File: src/rtl/sample_merge_pkg.sv
// ============================================================================
// Module   : sample_merge_pkg
// Purpose  : Shared constants, FSM encoding and din_iq slicing for the merge arbiter.
// Revision : 1.0 - initial release
// ============================================================================
`default_nettype none

package sample_merge_pkg;

    localparam int NUM_CH       = 4;
    localparam int IQ_WIDTH     = 24;
    localparam int CH_IDX_WIDTH = 2;

    typedef enum logic [0:0] {
        ARB  = 1'b0,
        XFER = 1'b1
    } arb_state_e;

    // Channel 0 sits in the most significant slice of the packed bus.
    function automatic logic [IQ_WIDTH-1:0] chan_slice(
        input logic [NUM_CH*IQ_WIDTH-1:0] iq,
        input logic [CH_IDX_WIDTH-1:0]    ch
    );
        return iq[(NUM_CH-1-int'(ch))*IQ_WIDTH +: IQ_WIDTH];
    endfunction

endpackage

`default_nettype wire

File: src/rtl/sample_fifo.sv
// ============================================================================
// Module   : sample_fifo
// Purpose  : Synchronous FIFO; head word visible on dout, push on full allowed only with pop.
// Revision : 1.0 - initial release
// ============================================================================
`default_nettype none

module sample_fifo #(
    parameter int WIDTH = 24,
    parameter int DEPTH = 8
) (
    input  logic                   clk,
    input  logic                   rst,
    input  logic                   push,
    input  logic                   pop,
    input  logic [WIDTH-1:0]       din,
    output logic [WIDTH-1:0]       dout,
    output logic                   full,
    output logic                   empty,
    output logic [$clog2(DEPTH):0] count
);

    localparam int ADDR_W = $clog2(DEPTH);
    localparam int CNT_W  = ADDR_W + 1;

    logic [WIDTH-1:0]  mem_q [DEPTH];
    logic [WIDTH-1:0]  mem_d [DEPTH];
    logic [ADDR_W-1:0] wr_ptr_q, wr_ptr_d;
    logic [ADDR_W-1:0] rd_ptr_q, rd_ptr_d;
    logic [CNT_W-1:0]  count_q,  count_d;
    logic              wr_en;
    logic              rd_en;

    assign full  = (count_q == CNT_W'(DEPTH));
    assign empty = (count_q == '0);
    assign count = count_q;
    assign dout  = mem_q[rd_ptr_q];

    // When full, the write lands in the slot being read out on the same edge.
    assign rd_en = pop && !empty;
    assign wr_en = push && (!full || rd_en);

    always_comb begin
        mem_d    = mem_q;
        wr_ptr_d = wr_ptr_q;
        rd_ptr_d = rd_ptr_q;
        if (wr_en) begin
            mem_d[wr_ptr_q] = din;
            wr_ptr_d        = wr_ptr_q + 1'b1;
        end
        if (rd_en) begin
            rd_ptr_d = rd_ptr_q + 1'b1;
        end
        count_d = count_q + CNT_W'(wr_en) - CNT_W'(rd_en);
    end

    always_ff @(posedge clk) begin
        if (rst) begin
            wr_ptr_q <= '0;
            rd_ptr_q <= '0;
            count_q  <= '0;
        end else begin
            wr_ptr_q <= wr_ptr_d;
            rd_ptr_q <= rd_ptr_d;
            count_q  <= count_d;
        end
    end

    always_ff @(posedge clk) begin
        mem_q <= mem_d;
    end

endmodule

`default_nettype wire

File: src/rtl/sample_merge_arbiter.sv
// ============================================================================
// Module   : sample_merge_arbiter
// Purpose  : Four per-channel FIFOs drained round-robin with a burst limit onto a
//            ready/valid stream; optional drop counters under SAMPLE_MERGE_DROP_CNT_EN.
// Revision : 1.0 - initial release
// ============================================================================
`default_nettype none

module sample_merge_arbiter
    import sample_merge_pkg::*;
#(
    parameter int FIFO_DEPTH = 8,
    parameter int BURST_MAX  = 4
) (
    input  logic                       data_clk,
    input  logic                       rst,
    input  logic                       enable,
    input  logic [NUM_CH-1:0]          din_valid,
    input  logic [NUM_CH*IQ_WIDTH-1:0] din_iq,
    output logic                       m_valid,
    input  logic                       m_ready,
    output logic [IQ_WIDTH-1:0]        m_iq,
    output logic [CH_IDX_WIDTH-1:0]    m_chan,
    output logic                       m_last,
    output logic [NUM_CH-1:0]          ovf,
    input  logic                       ovf_clr,
    output logic [NUM_CH*16-1:0]       drop_cnt
);

    localparam int CNT_W  = $clog2(FIFO_DEPTH) + 1;
    localparam int BEAT_W = $clog2(BURST_MAX) + 1;

    arb_state_e                  state_q,    state_d;
    logic [CH_IDX_WIDTH-1:0]     grant_q,    grant_d;
    logic [CH_IDX_WIDTH-1:0]     rr_ptr_q,   rr_ptr_d;
    logic [BEAT_W-1:0]           beat_cnt_q, beat_cnt_d;
    logic                        m_valid_q,  m_valid_d;
    logic [IQ_WIDTH-1:0]         m_iq_q,     m_iq_d;
    logic [CH_IDX_WIDTH-1:0]     m_chan_q,   m_chan_d;
    logic                        m_last_q,   m_last_d;
    logic [NUM_CH-1:0]           ovf_q,      ovf_d;

    logic [NUM_CH-1:0]           wr_req;
    logic [NUM_CH-1:0]           drop;
    logic [NUM_CH-1:0]           fifo_push;
    logic [NUM_CH-1:0]           fifo_pop;
    logic [NUM_CH-1:0]           fifo_full;
    logic [NUM_CH-1:0]           fifo_empty;
    logic [IQ_WIDTH-1:0]         fifo_dout  [NUM_CH];
    logic [CNT_W-1:0]            fifo_count [NUM_CH];

    logic                        found;
    logic                        last_beat;
    logic [CH_IDX_WIDTH-1:0]     search_idx;

    // A full FIFO still takes a sample if its head leaves on the same edge.
    assign wr_req    = din_valid & {NUM_CH{enable}};
    assign drop      = wr_req & fifo_full & ~fifo_pop;
    assign fifo_push = wr_req & ~drop;

    generate
        for (genvar i = 0; i < NUM_CH; i++) begin : g_fifo
            sample_fifo #(
                .WIDTH (IQ_WIDTH),
                .DEPTH (FIFO_DEPTH)
            ) u_fifo (
                .clk   (data_clk),
                .rst   (rst),
                .push  (fifo_push[i]),
                .pop   (fifo_pop[i]),
                .din   (chan_slice(din_iq, CH_IDX_WIDTH'(i))),
                .dout  (fifo_dout[i]),
                .full  (fifo_full[i]),
                .empty (fifo_empty[i]),
                .count (fifo_count[i])
            );
        end
    endgenerate

    always_comb begin
        state_d    = state_q;
        grant_d    = grant_q;
        rr_ptr_d   = rr_ptr_q;
        beat_cnt_d = beat_cnt_q;
        m_valid_d  = m_valid_q && !m_ready;
        m_iq_d     = m_iq_q;
        m_chan_d   = m_chan_q;
        m_last_d   = m_last_q;
        fifo_pop   = '0;
        found      = 1'b0;
        last_beat  = 1'b0;
        search_idx = '0;

        case (state_q)
            ARB: begin
                for (int k = 1; k <= NUM_CH; k++) begin
                    search_idx = rr_ptr_q + CH_IDX_WIDTH'(k);
                    if (!found && !fifo_empty[search_idx]) begin
                        found   = 1'b1;
                        grant_d = search_idx;
                    end
                end
                if (found) begin
                    beat_cnt_d = '0;
                    state_d    = XFER;
                end
            end
            XFER: begin
                if ((!m_valid_q || m_ready) && !fifo_empty[grant_q]) begin
                    // Burst ends on the limit or when the queue runs dry; later pushes wait.
                    last_beat = (beat_cnt_q == BEAT_W'(BURST_MAX - 1)) ||
                                (fifo_count[grant_q] == CNT_W'(1));
                    fifo_pop[grant_q] = 1'b1;
                    m_valid_d  = 1'b1;
                    m_iq_d     = fifo_dout[grant_q];
                    m_chan_d   = grant_q;
                    m_last_d   = last_beat;
                    beat_cnt_d = beat_cnt_q + 1'b1;
                    if (last_beat) begin
                        rr_ptr_d = grant_q;
                        state_d  = ARB;
                    end
                end
            end
            default: state_d = ARB;
        endcase
    end

    // Set takes priority over clear on the same edge.
    assign ovf_d = (ovf_q & ~{NUM_CH{ovf_clr}}) | drop;

    always_ff @(posedge data_clk) begin
        if (rst) begin
            state_q    <= ARB;
            grant_q    <= '0;
            rr_ptr_q   <= CH_IDX_WIDTH'(NUM_CH - 1);
            beat_cnt_q <= '0;
            m_valid_q  <= 1'b0;
            m_iq_q     <= '0;
            m_chan_q   <= '0;
            m_last_q   <= 1'b0;
            ovf_q      <= '0;
        end else begin
            state_q    <= state_d;
            grant_q    <= grant_d;
            rr_ptr_q   <= rr_ptr_d;
            beat_cnt_q <= beat_cnt_d;
            m_valid_q  <= m_valid_d;
            m_iq_q     <= m_iq_d;
            m_chan_q   <= m_chan_d;
            m_last_q   <= m_last_d;
            ovf_q      <= ovf_d;
        end
    end

    assign m_valid = m_valid_q;
    assign m_iq    = m_iq_q;
    assign m_chan  = m_chan_q;
    assign m_last  = m_last_q;
    assign ovf     = ovf_q;

`ifdef SAMPLE_MERGE_DROP_CNT_EN
    generate
        for (genvar i = 0; i < NUM_CH; i++) begin : g_drop_cnt
            logic [15:0] cnt_q, cnt_d, cnt_base;
            // Clear is applied first so a drop on the clearing edge leaves 1.
            always_comb begin
                cnt_base = ovf_clr ? 16'd0 : cnt_q;
                cnt_d    = cnt_base;
                if (drop[i] && (cnt_base != 16'hFFFF)) begin
                    cnt_d = cnt_base + 16'd1;
                end
            end
            always_ff @(posedge data_clk) begin
                if (rst) begin
                    cnt_q <= '0;
                end else begin
                    cnt_q <= cnt_d;
                end
            end
            assign drop_cnt[(NUM_CH-1-i)*16 +: 16] = cnt_q;
        end
    endgenerate
`else
    assign drop_cnt = '0;
`endif

endmodule

`default_nettype wire

File: config.mk
export PLATFORM = ihp-sg13g2
export DESIGN_NAME = sample_merge_arbiter
export DESIGN_NICKNAME = d
export VERILOG_FILES = /design/src/rtl/sample_merge_pkg.sv /design/src/rtl/sample_fifo.sv /design/src/rtl/sample_merge_arbiter.sv
export SDC_FILE = /design/constraint.sdc
export NUM_CORES = 1
export LEC_CHECK = 0
export BUFFER_PORTS_ARGS = -buffer_cell sg13g2_buf_2
export CORE_MARGIN = 22
export CORE_UTILIZATION = 45
export DETAILED_ROUTE_END_ITERATION = 10
export HOLD_SLACK_MARGIN = 0.02
export PLACE_DENSITY = 0.61
export SLEW_MARGIN = 25
export SYNTH_ARGS = -nofsm -noshare
export SYNTH_HDL_FRONTEND = slang
export SYNTH_SLANG_ARGS = --single-unit
export TNS_END_PERCENT = 50
File: constraint.sdc
create_clock -name data_clk -period 2 [get_ports data_clk]
set_input_delay 0.1 -clock data_clk [delete_from_list [all_inputs] [get_ports data_clk]]
set_output_delay 0.1 -clock data_clk [all_outputs]
set_load 0.01 [all_outputs]
File: ihp-sg13g2_excerpts/config.mk
# Excerpt of ihp-sg13g2/config.mk
# The design's config.mk overrides what is set with ?=.
export DONT_USE_CELLS += \
sg13g2_lgcp_1 \
sg13g2_sighold \
sg13g2_slgcp_1 \
sg13g2_dfrbp_2
export IO_PLACER_V ?= Metal2
export IO_PLACER_H ?= Metal3
export MIN_ROUTING_LAYER    ?= Metal2
export MAX_ROUTING_LAYER    ?= Metal5
File: ihp-sg13g2_excerpts/tech.lef
# Excerpt of ihp-sg13g2/lef/sg13g2_tech.lef
LAYER Metal1
  TYPE ROUTING ;
  DIRECTION HORIZONTAL ;
  PITCH 0.42 ;
  WIDTH 0.16 ;
END Metal1
LAYER Metal2
  TYPE ROUTING ;
  DIRECTION VERTICAL ;
  PITCH 0.48 ;
  WIDTH 0.20 ;
END Metal2
LAYER Metal3
  TYPE ROUTING ;
  DIRECTION HORIZONTAL ;
  PITCH 0.42 ;
  WIDTH 0.20 ;
END Metal3
LAYER Metal4
  TYPE ROUTING ;
  DIRECTION VERTICAL ;
  PITCH 0.48 ;
  WIDTH 0.20 ;
END Metal4
LAYER Metal5
  TYPE ROUTING ;
  DIRECTION HORIZONTAL ;
  PITCH 0.42 ;
  WIDTH 0.20 ;
END Metal5
# Excerpt of ihp-sg13g2/lef/sg13g2_stdcell.lef
SITE CoreSite
  CLASS CORE ;
  SIZE 0.48 BY 3.78 ;
END CoreSite
File: ihp-sg13g2_excerpts/setRC.tcl
# Excerpt of ihp-sg13g2/setRC.tcl
# Resistance in kohm and capacitance in pF, per um of wire. Final timing uses extracted values instead.
set_layer_rc -layer Metal2 -resistance 2.53519E-03 -capacitance 1.69121E-04
set_layer_rc -layer Metal3 -resistance 1.54329E-03 -capacitance 1.82832E-04
set_layer_rc -layer Metal4 -resistance 6.31424E-04 -capacitance 1.66454E-04
set_layer_rc -layer Metal5 -resistance 6.84051E-04 -capacitance 8.57431E-05
set_wire_rc -signal -resistance 2.07259E-03 -capacitance 1.73072E-04
set_wire_rc -clock -resistance 2.48603E-03 -capacitance 1.44812E-04
File: ihp-sg13g2_excerpts/cells.lib
/* Excerpt of the cell library that the flow read, with its values unchanged. It holds, for a
   selection of cell families, the type with the most total area after synthesis of run 1. It also
   covers part of the worst setup path after synthesis of run 1. Some of that path's arcs have their
   delay table, with only the index points near the path's slews and loads. Where several tables fit
   an arc's edges, the slowest sets its delay; tables that set no delay on this path are left out.
   Other cells, attributes and tables are omitted. */
/* ihp-sg13g2/lib/sg13g2_stdcell_typ_1p20V_25C.lib */
library (sg13g2_stdcell_typ_1p20V_25C) {
  delay_model : table_lookup;
  capacitive_load_unit (1,pf);
  leakage_power_unit : "1pW";
  time_unit : "1ns";
  voltage_unit : "1V";
  nom_temperature : 25;
  nom_voltage : 1.2;
  operating_conditions (sg13g2_stdcell_typ_1p20V_25C) {
    process : 1;
    temperature : 25;
    voltage : 1.2;
  }
  lu_table_template (TIMING_DELAY_7x7ds1) {
    variable_1 : input_net_transition;
    variable_2 : total_output_net_capacitance;
  }
  cell (sg13g2_a21oi_2) {
    area : 14.5152;
    pin (Y) {
      direction : "output";
      function : "!((A1*A2)+B1)";
      max_capacitance : 0.6;
      timing () {
        related_pin : "A2";
        timing_sense : negative_unate;
        timing_type : combinational;
        cell_rise (TIMING_DELAY_7x7ds1) {
          index_1 ("0.0186, 0.0966");
          index_2 ("0.001, 0.0468, 0.078");
          values ( \
            "0.0509954, 0.185723, 0.276053", \
            "0.0785486, 0.218856, 0.309313" \
          );
        }
      }
    }
    pin (A1) {
      direction : "input";
      capacitance : 0.00581304;
      rise_capacitance : 0.00575811;
      fall_capacitance : 0.00586796;
    }
    pin (A2) {
      direction : "input";
      capacitance : 0.00608028;
      rise_capacitance : 0.00617136;
      fall_capacitance : 0.0059892;
    }
    pin (B1) {
      direction : "input";
      capacitance : 0.00564011;
      rise_capacitance : 0.00578165;
      fall_capacitance : 0.00549856;
    }
  }
  cell (sg13g2_a221oi_1) {
    area : 14.5152;
    cell_leakage_power : 157.856;
    pin (Y) {
      direction : "output";
      function : "!((A1*A2)+(B1*B2)+C1)";
      max_capacitance : 0.3;
    }
    pin (A1) {
      direction : "input";
      capacitance : 0.00296655;
      rise_capacitance : 0.00294125;
      fall_capacitance : 0.00299185;
    }
    pin (A2) {
      direction : "input";
      capacitance : 0.00300247;
      rise_capacitance : 0.00305076;
      fall_capacitance : 0.00295419;
    }
    pin (B1) {
      direction : "input";
      capacitance : 0.00292453;
      rise_capacitance : 0.00291621;
      fall_capacitance : 0.00293285;
    }
    pin (B2) {
      direction : "input";
      capacitance : 0.00302059;
      rise_capacitance : 0.00308525;
      fall_capacitance : 0.00295594;
    }
    pin (C1) {
      direction : "input";
      capacitance : 0.0028559;
      rise_capacitance : 0.00293337;
      fall_capacitance : 0.00277843;
    }
  }
  cell (sg13g2_buf_1) {
    area : 7.2576;
    cell_leakage_power : 110.317;
    pin (X) {
      direction : "output";
      function : "A";
      max_capacitance : 0.3;
    }
    pin (A) {
      direction : "input";
      capacitance : 0.00226339;
      rise_capacitance : 0.00229273;
      fall_capacitance : 0.00223405;
    }
  }
  cell (sg13g2_buf_4) {
    area : 14.5152;
    pin (X) {
      direction : "output";
      function : "A";
      max_capacitance : 1.2;
      timing () {
        related_pin : "A";
        timing_sense : positive_unate;
        timing_type : combinational;
        cell_fall (TIMING_DELAY_7x7ds1) {
          index_1 ("0.0186, 0.0966");
          index_2 ("0.001, 0.0936");
          values ( \
            "0.0624446, 0.126646", \
            "0.0998451, 0.165055" \
          );
        }
      }
    }
    pin (A) {
      direction : "input";
      capacitance : 0.00370215;
      rise_capacitance : 0.0038592;
      fall_capacitance : 0.00354511;
    }
  }
  cell (sg13g2_dfrbpq_1) {
    area : 48.9888;
    cell_leakage_power : 510.516;
    pin (Q) {
      direction : "output";
      function : "IQ";
      max_capacitance : 0.3;
    }
    pin (CLK) {
      direction : "input";
      capacitance : 0.00276968;
      rise_capacitance : 0.00296935;
      fall_capacitance : 0.00253673;
    }
    pin (D) {
      direction : "input";
      capacitance : 0.00141962;
      rise_capacitance : 0.00140953;
      fall_capacitance : 0.00142972;
    }
    pin (RESET_B) {
      direction : "input";
      capacitance : 0.00508666;
      rise_capacitance : 0.00509659;
      fall_capacitance : 0.00507838;
    }
    ff (IQ,IQN) {
      clear : "RESET_B'";
      clocked_on : "CLK";
      next_state : "D";
    }
  }
  cell (sg13g2_mux2_1) {
    area : 18.144;
    cell_leakage_power : 246.339;
    pin (X) {
      direction : "output";
      function : "(!S*A0)+(S*A1)";
      max_capacitance : 0.3;
      timing () {
        related_pin : "S";
        timing_sense : negative_unate;
        timing_type : combinational;
        when : "(A0 * !A1)";
        cell_fall (TIMING_DELAY_7x7ds1) {
          index_1 ("0.0186, 0.0966");
          index_2 ("0.001, 0.0234");
          values ( \
            "0.138607, 0.204684", \
            "0.171992, 0.237997" \
          );
        }
      }
    }
    pin (A0) {
      direction : "input";
      capacitance : 0.00278055;
      rise_capacitance : 0.00282301;
      fall_capacitance : 0.00273808;
    }
    pin (A1) {
      direction : "input";
      capacitance : 0.00288461;
      rise_capacitance : 0.0029269;
      fall_capacitance : 0.00284232;
    }
    pin (S) {
      direction : "input";
      capacitance : 0.00505031;
      rise_capacitance : 0.00509659;
      fall_capacitance : 0.00500403;
    }
  }
  cell (sg13g2_nand2b_1) {
    area : 9.072;
    pin (Y) {
      direction : "output";
      function : "!(!A_N*B)";
      max_capacitance : 0.3;
      timing () {
        related_pin : "B";
        timing_sense : negative_unate;
        timing_type : combinational;
        cell_fall (TIMING_DELAY_7x7ds1) {
          index_1 ("0.0186, 0.0966, 0.174");
          index_2 ("0.001, 0.0234");
          values ( \
            "0.0378554, 0.132506", \
            "0.0611691, 0.167966", \
            "0.0754259, 0.198831" \
          );
        }
      }
    }
    pin (A_N) {
      direction : "input";
      capacitance : 0.00224218;
      rise_capacitance : 0.0022721;
      fall_capacitance : 0.00221226;
    }
    pin (B) {
      direction : "input";
      capacitance : 0.00302537;
      rise_capacitance : 0.00314371;
      fall_capacitance : 0.00290704;
    }
  }
}
======== Cells and area after synthesis of run 1, for the excerpt's cell types ========
instances and area
  library cell                   count  total area (um^2)
  dfrbpq_1                       848    41542.5
  mux2_1                         866    15712.7
  buf_1                          244    1770.9
  a221oi_1                       78     1132.2
  buf_4                          53     769.3
  nand2b_1                       14     127.0
  a21oi_2                        3      43.5
  types not in the excerpt (32)  701    11954.7
  all cells                      2807   73052.8

======== Slew, load and delay along the worst setup path after synthesis of run 1 ========
Ideal clock, no wire load.
start of the path
  path type ............................... register to register
  launch clock arrival .................... 0.0000 ns
arcs
  library cell  arc       edge in and out  slew at the input (ns)  load capacitance (pF)  cell delay (ns)
  dfrbpq_1      CLK -> Q  rise -> rise     0.0000                  0.0112                 0.1769
  buf_8         A -> X    rise -> rise     0.0562                  0.0316                 0.0861
  and2_2        A -> X    rise -> rise     0.0308                  0.0087                 0.1009
  buf_8         A -> X    rise -> rise     0.0375                  0.0200                 0.0725
  nand4_1       D -> Y    rise -> fall     0.0244                  0.0036                 0.1051
  buf_4         A -> X    fall -> fall     0.0825                  0.0361                 0.1177
  a21oi_2       A2 -> Y   fall -> rise     0.0436                  0.0111                 0.0899
  nand2b_1      B -> Y    rise -> fall     0.0754                  0.0026                 0.0621
  buf_2         A -> X    fall -> fall     0.0360                  0.0221                 0.0976
  nor3_2        C -> Y    fall -> rise     0.0467                  0.0039                 0.0677
  buf_4         A -> X    rise -> rise     0.0658                  0.0378                 0.1264
  buf_8         A -> X    rise -> rise     0.0554                  0.0510                 0.0934
  mux2_1        S -> X    rise -> fall     0.0400                  0.0014                 0.1490
end of the path
  arrival time ............................ 1.3455 ns
  required time ........................... 1.8779 ns
  setup slack ............................. 0.5324 ns

==> results of run 1 <==
-- critical path: stages, from the launching register on --
cell      delay [ns]
dfrbpq_1        0.24
buf_1           0.12
or2_1           0.16
nor3_2          0.14
o21ai_1         0.21
nand2b_1        0.22
nor3_1          0.19
buf_8           0.14
buf_1           0.20
mux2_1          0.20
-- placed cells by master (no fill, tap or decap), types with 3 or more instances in the layout --
master	instances
buf_4	22
xnor2_1	25
dfrbpq_1	848
nand3b_1	3
tielo	64
a22oi_1	9
a221oi_1	78
inv_1	49
nand2b_1	12
nor2b_2	3
tiehi	848
nand4_1	8
buf_1	167
a21oi_2	3
nor3_2	7
o21ai_1	38
buf_2	220
a21o_1	6
mux2_1	866
nor4_2	4
buf_16	129
dlygate4sd3_1	97
nor2_1	104
mux4_1	168
xor2_1	7
and4_1	4
or4_1	3
and2_1	14
a21oi_1	26
nand3_1	23
buf_8	16
nor2b_1	7
nor3_1	38
or2_1	3
nand2_1	35
-- per-stage QoR --
stage	instances	hold slack, ns	setup TNS (ns)	utilization
6_report	3966	0.0923	0	0.538
5_1_grt	3966	0.0354	-0.234	0.538
4_1_cts	3954	0.0299	0	0.537
3_5_place_dp	3728	0.294	-0.0682	0.491
3_3_place_gp	3728	0.288	0	0.491
2_1_floorplan	3717	0.258	0	-
-- kinds of logic after synthesis --
family                    Yosys count  synth area share
muxes                            1034             0.303
AOI/OAI and AO/OA                 160            0.0264
DFF                               848             0.569
other                               2          0.000199
xor gates and xnor gates           32           0.00636
buffers and inverters             452            0.0621
and+or+nand+nor                   279            0.0336
-- cell type report --
cell class,instances,area (um2),share of cell area
Clock buffer,129,5850,0.0674
Sequential cell,848,41500,0.479
Inverter,50,274,0.00316
Multi-Input combinational cell,1505,27000,0.311
Timing Repair Buffer,522,5490,0.0633
Tie cell,912,6620,0.0763
-- registers in the layout (all words and copies together) (netlist names) --
name / cells
beat_cnt_q: 3
g_fifo.u_fifo.count: 16
g_fifo.u_fifo.mem_q: 768
g_fifo.u_fifo.rd_ptr_q: 12
g_fifo.u_fifo.wr_ptr_q: 12
grant_q: 2
m_chan: 2
m_iq: 24
m_last: 1
m_valid: 1
ovf: 4
rr_ptr_q: 2
state_q: 1
-- metal layers --
metal / global-route usage / up-vias / wire length (um)
Metal5: 0 / - / 49
Metal3: 0.153 / 259 / 65500
Metal2: 0.220 / 10849 / 75400
Metal4: 0.000312 / 6 / 1640
Metal1: - / 12316 / -
-- timing repair --
item / CTS / global route
setup buffers: 0 / 12
cloned: 0 / 0
pin swaps: 0 / 5
hold buffers: 97 / 0
endpoints found under the setup margin: 7 / 215
resized for setup: 2 / 12
hold endpoints to repair: 770 / 0
-- power by group through the flow --
stage          logic (mW)  clock network (mW)  registers [mW]
6_report             5.81                14.4            26.8
2_1_floorplan        4.14                   0            26.6
4_1_cts              5.82                14.5            26.8
5_1_grt              6.31                15.1            27.0
3_3_place_gp         5.58                   0            26.9
3_5_place_dp         5.65                   0            27.0
-- Yosys cell counts (all sizes together) --
library cell and count:
mux2 866, dfrbpq 848, buf 402, mux4 168, nor2 105, a221oi 78, inv 50, nor3 45
o21ai 38, nand2 35, a21oi 29, xnor2 25, nand3 23, and2 15, nand2b 14, nor2b 10
a22oi 9, nand4 8, xor2 7, a21o 6, nor4 6, and4 4, or2 4, nand3b 3
or4 3, and3 2, or3 2, tiehi 1, tielo 1
-- path summary, 6_finish.rpt --
path / from / end / slack [ns] / cells past startpoint
worst max-delay path: grant_q[1] / g_fifo[0].u_fifo.mem_q[156] / 0.06 / 9
worst min register to register: m_chan[1] / m_chan[1] / 0.30 / 2
worst min-delay path: m_ready / m_valid / 0.09 / 3
worst max register to register: grant_q[1] / g_fifo[0].u_fifo.mem_q[156] / 0.06 / 9
==> results.yml, run 1 <==
status:
  status: "finished with violations"
  violations: "max-fanout violations"
clocking:
  cts.htree.levels: 4
  cts_buffer_depth: 3
  cts-buffers-inserted: 123
  cts_tree: "built"
  clockRootBuffer: "buf_16"
  clk_latency_ns: 0.36
  cts_sinks: 848
  path_clk_slew_ns: 0.03
timing:
  clock-skew-final_ns: 0.0121
  fin_ws_ns: 0.0618
  worst_pin_slew_ns: 0.517
  max_clock_freq_ghz: 0.516
  hold_violations: 0
  min_period_ns: 1.94
  slew_violations: 0
  drv_fanout: 1
  finalCritPeriodShare: 0.969
  slew_headroom: 0.794
  setup-violations-final: 0
logic_synthesis:
  ys_types: 39
  synth_warnings: 1
  avgSynthCellArea_um2: 26.0
  synth_area_leader_cell: "dfrbpq_1"
  ys_top_cells_by_area: "dfrbpq_1 (57%), mux2_1 (22%), mux4_1 (8.8%)"
  syn-instance-count: 2807
  netlist_area_um2: 73100
  synth.top_cell.area_share: 0.569
  ys_ff_latch: 848
  seq_area_frac_synth: 0.569
die:
  die_w_um: 447
  initial_core_util: 0.453
  rows: 106
  tap_cells: 0
  die_height_um: 447
  dieArea_um2: 200000
  core_area_um2: 161000
  pin_count: 201
final_layout:
  diodes: 0
  drive_above_1_share: 0.103
  num-fill-cells: 8144
  nets: 4067
  areaGrowthSynthToFinish_pct: 18.8
  finish.instance_area_um2: 86800
route:
  drc: 0
  first_iter_violations: 1023
  wirelength_mm: 143
  dr_total_vias: 23430
  ant_nets: 0
  first_pass_iters: 5
  routedWlPerCell_um: 36.0
  viasPerCell: 5.91
power_and_ir_drop:
  p_per_area_nw_per_um2: 542
  power_switching_mw: 8.70
  p_int_mw: 38.3
  p_clk_frac: 0.306
  seqPwrFrac: 0.571
  comb_power_share: 0.124
  swShare: 0.185
  ir_drop_mv: 6.51
  p_leak_nw: 5290
  p_total_mw: 47.0
place:
  post-place-ws_ns: -0.0125
  place_area_um2: 79200
  dp_hpwl_mm: 109
  port_buffers: 136
  gp_congestion: 0.525
critical_path:
  critPathLaunchType: "flop"
  crit_arrival_ns: 2.18
  setup.worst_path.class: "flop to flop"
  cp_max_fo: 8
  crit_required_ns: 2.24
  endpoint_kind: "flop"
grt:
  grt_usage: 0.0916
  grt_pass1_wl_mm: 211
  antenna_found_initial: 1
  grt_pass1_vias: 26032
  overflow: 0
  grt_max_degree: 17
min_path:
  hp-class: "input port to flop"
flow_run:
  cap_violations: 0
(Power assumes the default switching activity.)
==> run 2: changes to the inputs <==
--- a/config.mk
+++ b/config.mk
@@ -7,10 +7,10 @@
 export LEC_CHECK = 0
 export BUFFER_PORTS_ARGS = -buffer_cell sg13g2_buf_2
 export CORE_MARGIN = 22
-export CORE_UTILIZATION = 45
+export CORE_UTILIZATION = 50
 export DETAILED_ROUTE_END_ITERATION = 10
 export HOLD_SLACK_MARGIN = 0.02
-export PLACE_DENSITY = 0.61
+export PLACE_DENSITY = 0.67
 export SLEW_MARGIN = 25
 export SYNTH_ARGS = -nofsm -noshare
 export SYNTH_HDL_FRONTEND = slang
==> results.yml, run 2 (synthesis gave the netlist of run 1 again) <==
status:
  status: "finished with violations"
  violations: "max-fanout violations"
timing:
  setup_tns_ns: 0
  rsz0062_at_grt: "no"
  slew_violations: 0
  worst_pin_slew_ns: 0.544
  clock-skew-final_ns: 0.0147
  min_period_ns: 1.87
  setup-violations-final: 0
  hold_violations: 0
  finalCritPeriodShare: 0.934
  drv_fanout: 1
  slew_headroom: 0.783
  max_clock_freq_ghz: 0.536
grt:
  overflow: 0
  grt_usage: 0.0989
  grt_pass1_wl_mm: 209
  grt_max_degree: 17
  grt_pass1_vias: 26050
  antenna_found_initial: 0
route:
  first_pass_iters: 5
  drc: 0
  viasPerCell: 5.95
  dr_total_vias: 23631
  wirelength_mm: 141
  first_iter_violations: 1163
  ant_nets: 0
  routedWlPerCell_um: 35.4
final_layout:
  num-fill-cells: 6813
  largest_register_ffs: 768
  post-route-util: 0.600
  layout_commonest_cell: "mux2_1"
  regMostFlops: "g_fifo.u_fifo.mem_q"
  diodes: 0
  nets: 4072
  areaGrowthSynthToFinish_pct: 18.6
  mostFrequentLayoutCells: "mux2_1 (866), dfrbpq_1 (848), tiehi (848)"
  drive_above_1_share: 0.0944
clocking:
  path_clk_slew_ns: 0.03
  cts_buffer_depth: 3
  clk_latency_ns: 0.36
  clockRootBuffer: "buf_16"
  cts.htree.levels: 4
  cts-buffers-inserted: 123
  cts_sinks: 848
  cts_tree: "built"
die:
  pin_count: 201
  core_area_um2: 144000
  tap_cells: 0
  initial_core_util: 0.506
  rows: 100
  die_w_um: 426
  dieArea_um2: 182000
  die_height_um: 426
critical_path:
  crit_required_ns: 2.23
  critPathLaunchType: "flop"
  setup.worst_path.class: "flop to flop"
  cp_max_fo: 8
  crit_start: "grant_q[0]"
  endpoint_kind: "flop"
  rr_startpoint: "grant_q[0]"
  crit_arrival_ns: 2.10
power_and_ir_drop:
  ir_drop_mv: 10.4
  p_leak_nw: 4240
  p_per_area_nw_per_um2: 542
flow_run:
  cap_violations: 0
min_path:
  hp-class: "input port to flop"
  min_from: "ovf_clr"
place:
  dp_hpwl_mm: 109
  port_buffers: 136
  gp_congestion: 0.537
[run 2: final cells by class]
class	instances	area, um2	area share
clock buffers	129	5850	0.0676
inverters	50	274	0.00316
multi-input cells	1505	27000	0.311
flip-flops and latches	848	41500	0.480
tie cells	912	6620	0.0764
repair buffers	527	5360	0.0619
[run 2: routing by layer]
metal	track usage	wire length, um	vias to the layer above
Metal4	0.000183	1620	8
Metal3	0.164	64200	267
Metal5	0.000575	272	-
Metal1	-	-	12328
Metal2	0.238	74500	11028
[run 2: where the power goes]
group | switching [mW] | total [mW] | internal (mW)
Clock | 5.01 | 14.4 | 9.35
Sequential | 0.889 | 26.8 | 25.9
Combinational | 2.81 | 5.81 | 3.00
Total | 8.71 | 47.0 | 38.2
[run 2: worst paths after layout]
check	endpoint	slack (ns)	cells after the start
worst max register to register	g_fifo[1].u_fifo.mem_q[16]	0.13	7
worst max-delay path	g_fifo[1].u_fifo.mem_q[16]	0.13	7
worst min-delay path	ovf[1]	0.1	4
worst min register to register	m_iq[20]	0.31	2
[run 2: per-stage QoR]
step / worst slack, ns / std cells / cell area (um2) / hold WS [ns] / total power, mW
floorplan: 0.532 / 3717 / 79700 / 0.258 / 30.7
detailed placement: 0.0343 / 3738 / 79100 / 0.299 / 32.6
CTS: 0.0375 / 3964 / 86500 / 0.0410 / 47.1
global placement: 0.129 / 3738 / 79100 / 0.294 / 32.4
finish: 0.133 / 3971 / 86600 / 0.0986 / 47.0
global route: 0.00862 / 3971 / 86600 / 0.0599 / 48.3
[run 2: critical path: stages (launching register included)]
cell and delay, ns:
dfrbpq_1 0.24, nor2b_2 0.18, nand3_1 0.18, a21oi_2 0.15
and2_1 0.19, nand3_1 0.35, buf_1 0.27, mux2_1 0.18
[run 2: repair_timing]
| action | CTS | global route |
|---|---|---|
| hold buffers | 97 | 0 |
| endpoints found under the setup margin | 0 | 78 |
| endpoints found under the hold margin | 770 | 0 |
| gates resized for setup | 0 | 4 |
| setup buffers | 0 | 7 |
==> run 3: changes to the inputs <==
--- a/config.mk
+++ b/config.mk
@@ -10,6 +10,7 @@
 export CORE_UTILIZATION = 50
 export DETAILED_ROUTE_END_ITERATION = 10
 export HOLD_SLACK_MARGIN = 0.02
+export MAX_ROUTING_LAYER = Metal4
 export PLACE_DENSITY = 0.67
 export SLEW_MARGIN = 25
 export SYNTH_ARGS = -nofsm -noshare
==> results.yml, run 3 (synthesis gave the netlist of run 1 again) <==
timing:
  min_period_ns: 1.86
  drv_fanout: 1
  hold_violations: 0
  slew_violations: 0
  clock-skew-final_ns: 0.0216
  slew_headroom: 0.803
  finalCritPeriodShare: 0.928
  max_clock_freq_ghz: 0.539
  setup-violations-final: 0
  fin_ws_ns: 0.145
  rsz0062_at_grt: "no"
  worst_pin_slew_ns: 0.494
  setup_tns_ns: 0
clocking:
  cts-buffers-inserted: 123
  cts_sinks: 848
  clockRootBuffer: "buf_16"
  clk_latency_ns: 0.37
  cts_buffer_depth: 3
  path_clk_slew_ns: 0.03
  cts_tree: "built"
  cts.htree.levels: 4
critical_path:
  endpoint_kind: "flop"
  critPathLaunchType: "flop"
  crit_start: "grant_q[0]"
  setup.worst_path.class: "flop to flop"
  crit_required_ns: 2.23
  cp_max_fo: 8
  crit_arrival_ns: 2.08
  rr_startpoint: "grant_q[0]"
final_layout:
  diodes: 0
  finish.instance_area_um2: 86600
  regMostFlops: "g_fifo.u_fifo.mem_q"
  mostFrequentLayoutCells: "mux2_1 (866), dfrbpq_1 (848), tiehi (848)"
  layout_commonest_cell: "mux2_1"
  largest_register_ffs: 768
  nets: 4070
  drive_above_1_share: 0.0947
  areaGrowthSynthToFinish_pct: 18.6
place:
  port_buffers: 136
  post-place-ws_ns: 0.0343
  dp_hpwl_mm: 109
  place_area_um2: 79100
  gp_congestion: 0.668
die:
  die_height_um: 426
  dieArea_um2: 182000
  pin_count: 201
  rows: 100
  die_w_um: 426
  tap_cells: 0
  initial_core_util: 0.506
  core_area_um2: 144000
route:
  wirelength_mm: 140
  dr_total_vias: 23589
  first_pass_iters: 4
  first_iter_violations: 1136
  routedWlPerCell_um: 35.4
  ant_nets: 0
  drc: 0
  viasPerCell: 5.94
status:
  status: "finished with violations"
  violations: "max-fanout violations"
power_and_ir_drop:
  p_leak_nw: 4240
  ir_drop_mv: 10.4
  p_total_mw: 47.0
  p_per_area_nw_per_um2: 542
grt:
  grt_usage: 0.137
  grt_pass1_wl_mm: 210
  grt_max_degree: 17
  grt_pass1_vias: 26165
  overflow: 0
  antenna_found_initial: 0
flow_run:
  cap_violations: 0
min_path:
  min_from: "ovf_clr"
  hp-class: "input port to flop"
## run 3: changes by cell type in the layout (fill, tap and decap cells not counted), sizes merged
cell / change
buf: -2
## run 3: metrics by stage
step	hold slack [ns]	util	instances
final	0.0971	0.600	3969
after global routing	0.0451	0.600	3969
after CTS	0.0410	0.599	3964
after detailed placement	0.299	0.548	3738
after global placement	0.294	0.548	3738
after floorplan	0.258	-	3717
## run 3: layout make-up
cell class | count | area [um2]
Fill cell | 6813 | 57800
Sequential cell | 848 | 41500
Multi-Input combinational cell | 1505 | 27000
Tie cell | 912 | 6620
Clock buffer | 129 | 5850
Timing Repair Buffer | 525 | 5350
Inverter | 50 | 274
## run 3: final timing paths
kind / endpoint / slack (ns) / cells past startpoint
max: g_fifo[1].u_fifo.mem_q[14] / 0.14 / 7
max reg2reg: g_fifo[1].u_fifo.mem_q[14] / 0.14 / 7
min reg2reg: m_iq[20] / 0.31 / 2
min: ovf[1] / 0.1 / 4
## run 3: where the power goes
group | switching (mW) | internal, mW
clock | 5.01 | 9.35
sequential | 0.890 | 25.9
combinational | 2.81 | 3.00
## run 3: routing by layer
layer / vias to the layer above / track usage / routed length [um]
Metal1: 12317 / - / -
Metal2: 11025 / 0.237 / 74500
Metal3: 247 / 0.165 / 64500
Metal4: 0 / 0.000573 / 1500
Metal5: - / - / 0
## run 3: repair_timing
| action | CTS | global route |
|---|---|---|
| setup endpoints to repair | 0 | 66 |
| hold buffers | 97 | 0 |
| resized for setup | 0 | 4 |
| endpoints found under the hold margin | 770 | 0 |
| setup buffers | 0 | 5 |
## run 3: worst max-delay path: stages, from the launching register on
cell,delay [ns]
dfrbpq_1,0.24
nor2b_2,0.18
nand3_1,0.17
a21oi_2,0.15
and2_1,0.19
nand3_1,0.34
buf_1,0.26
mux2_1,0.18
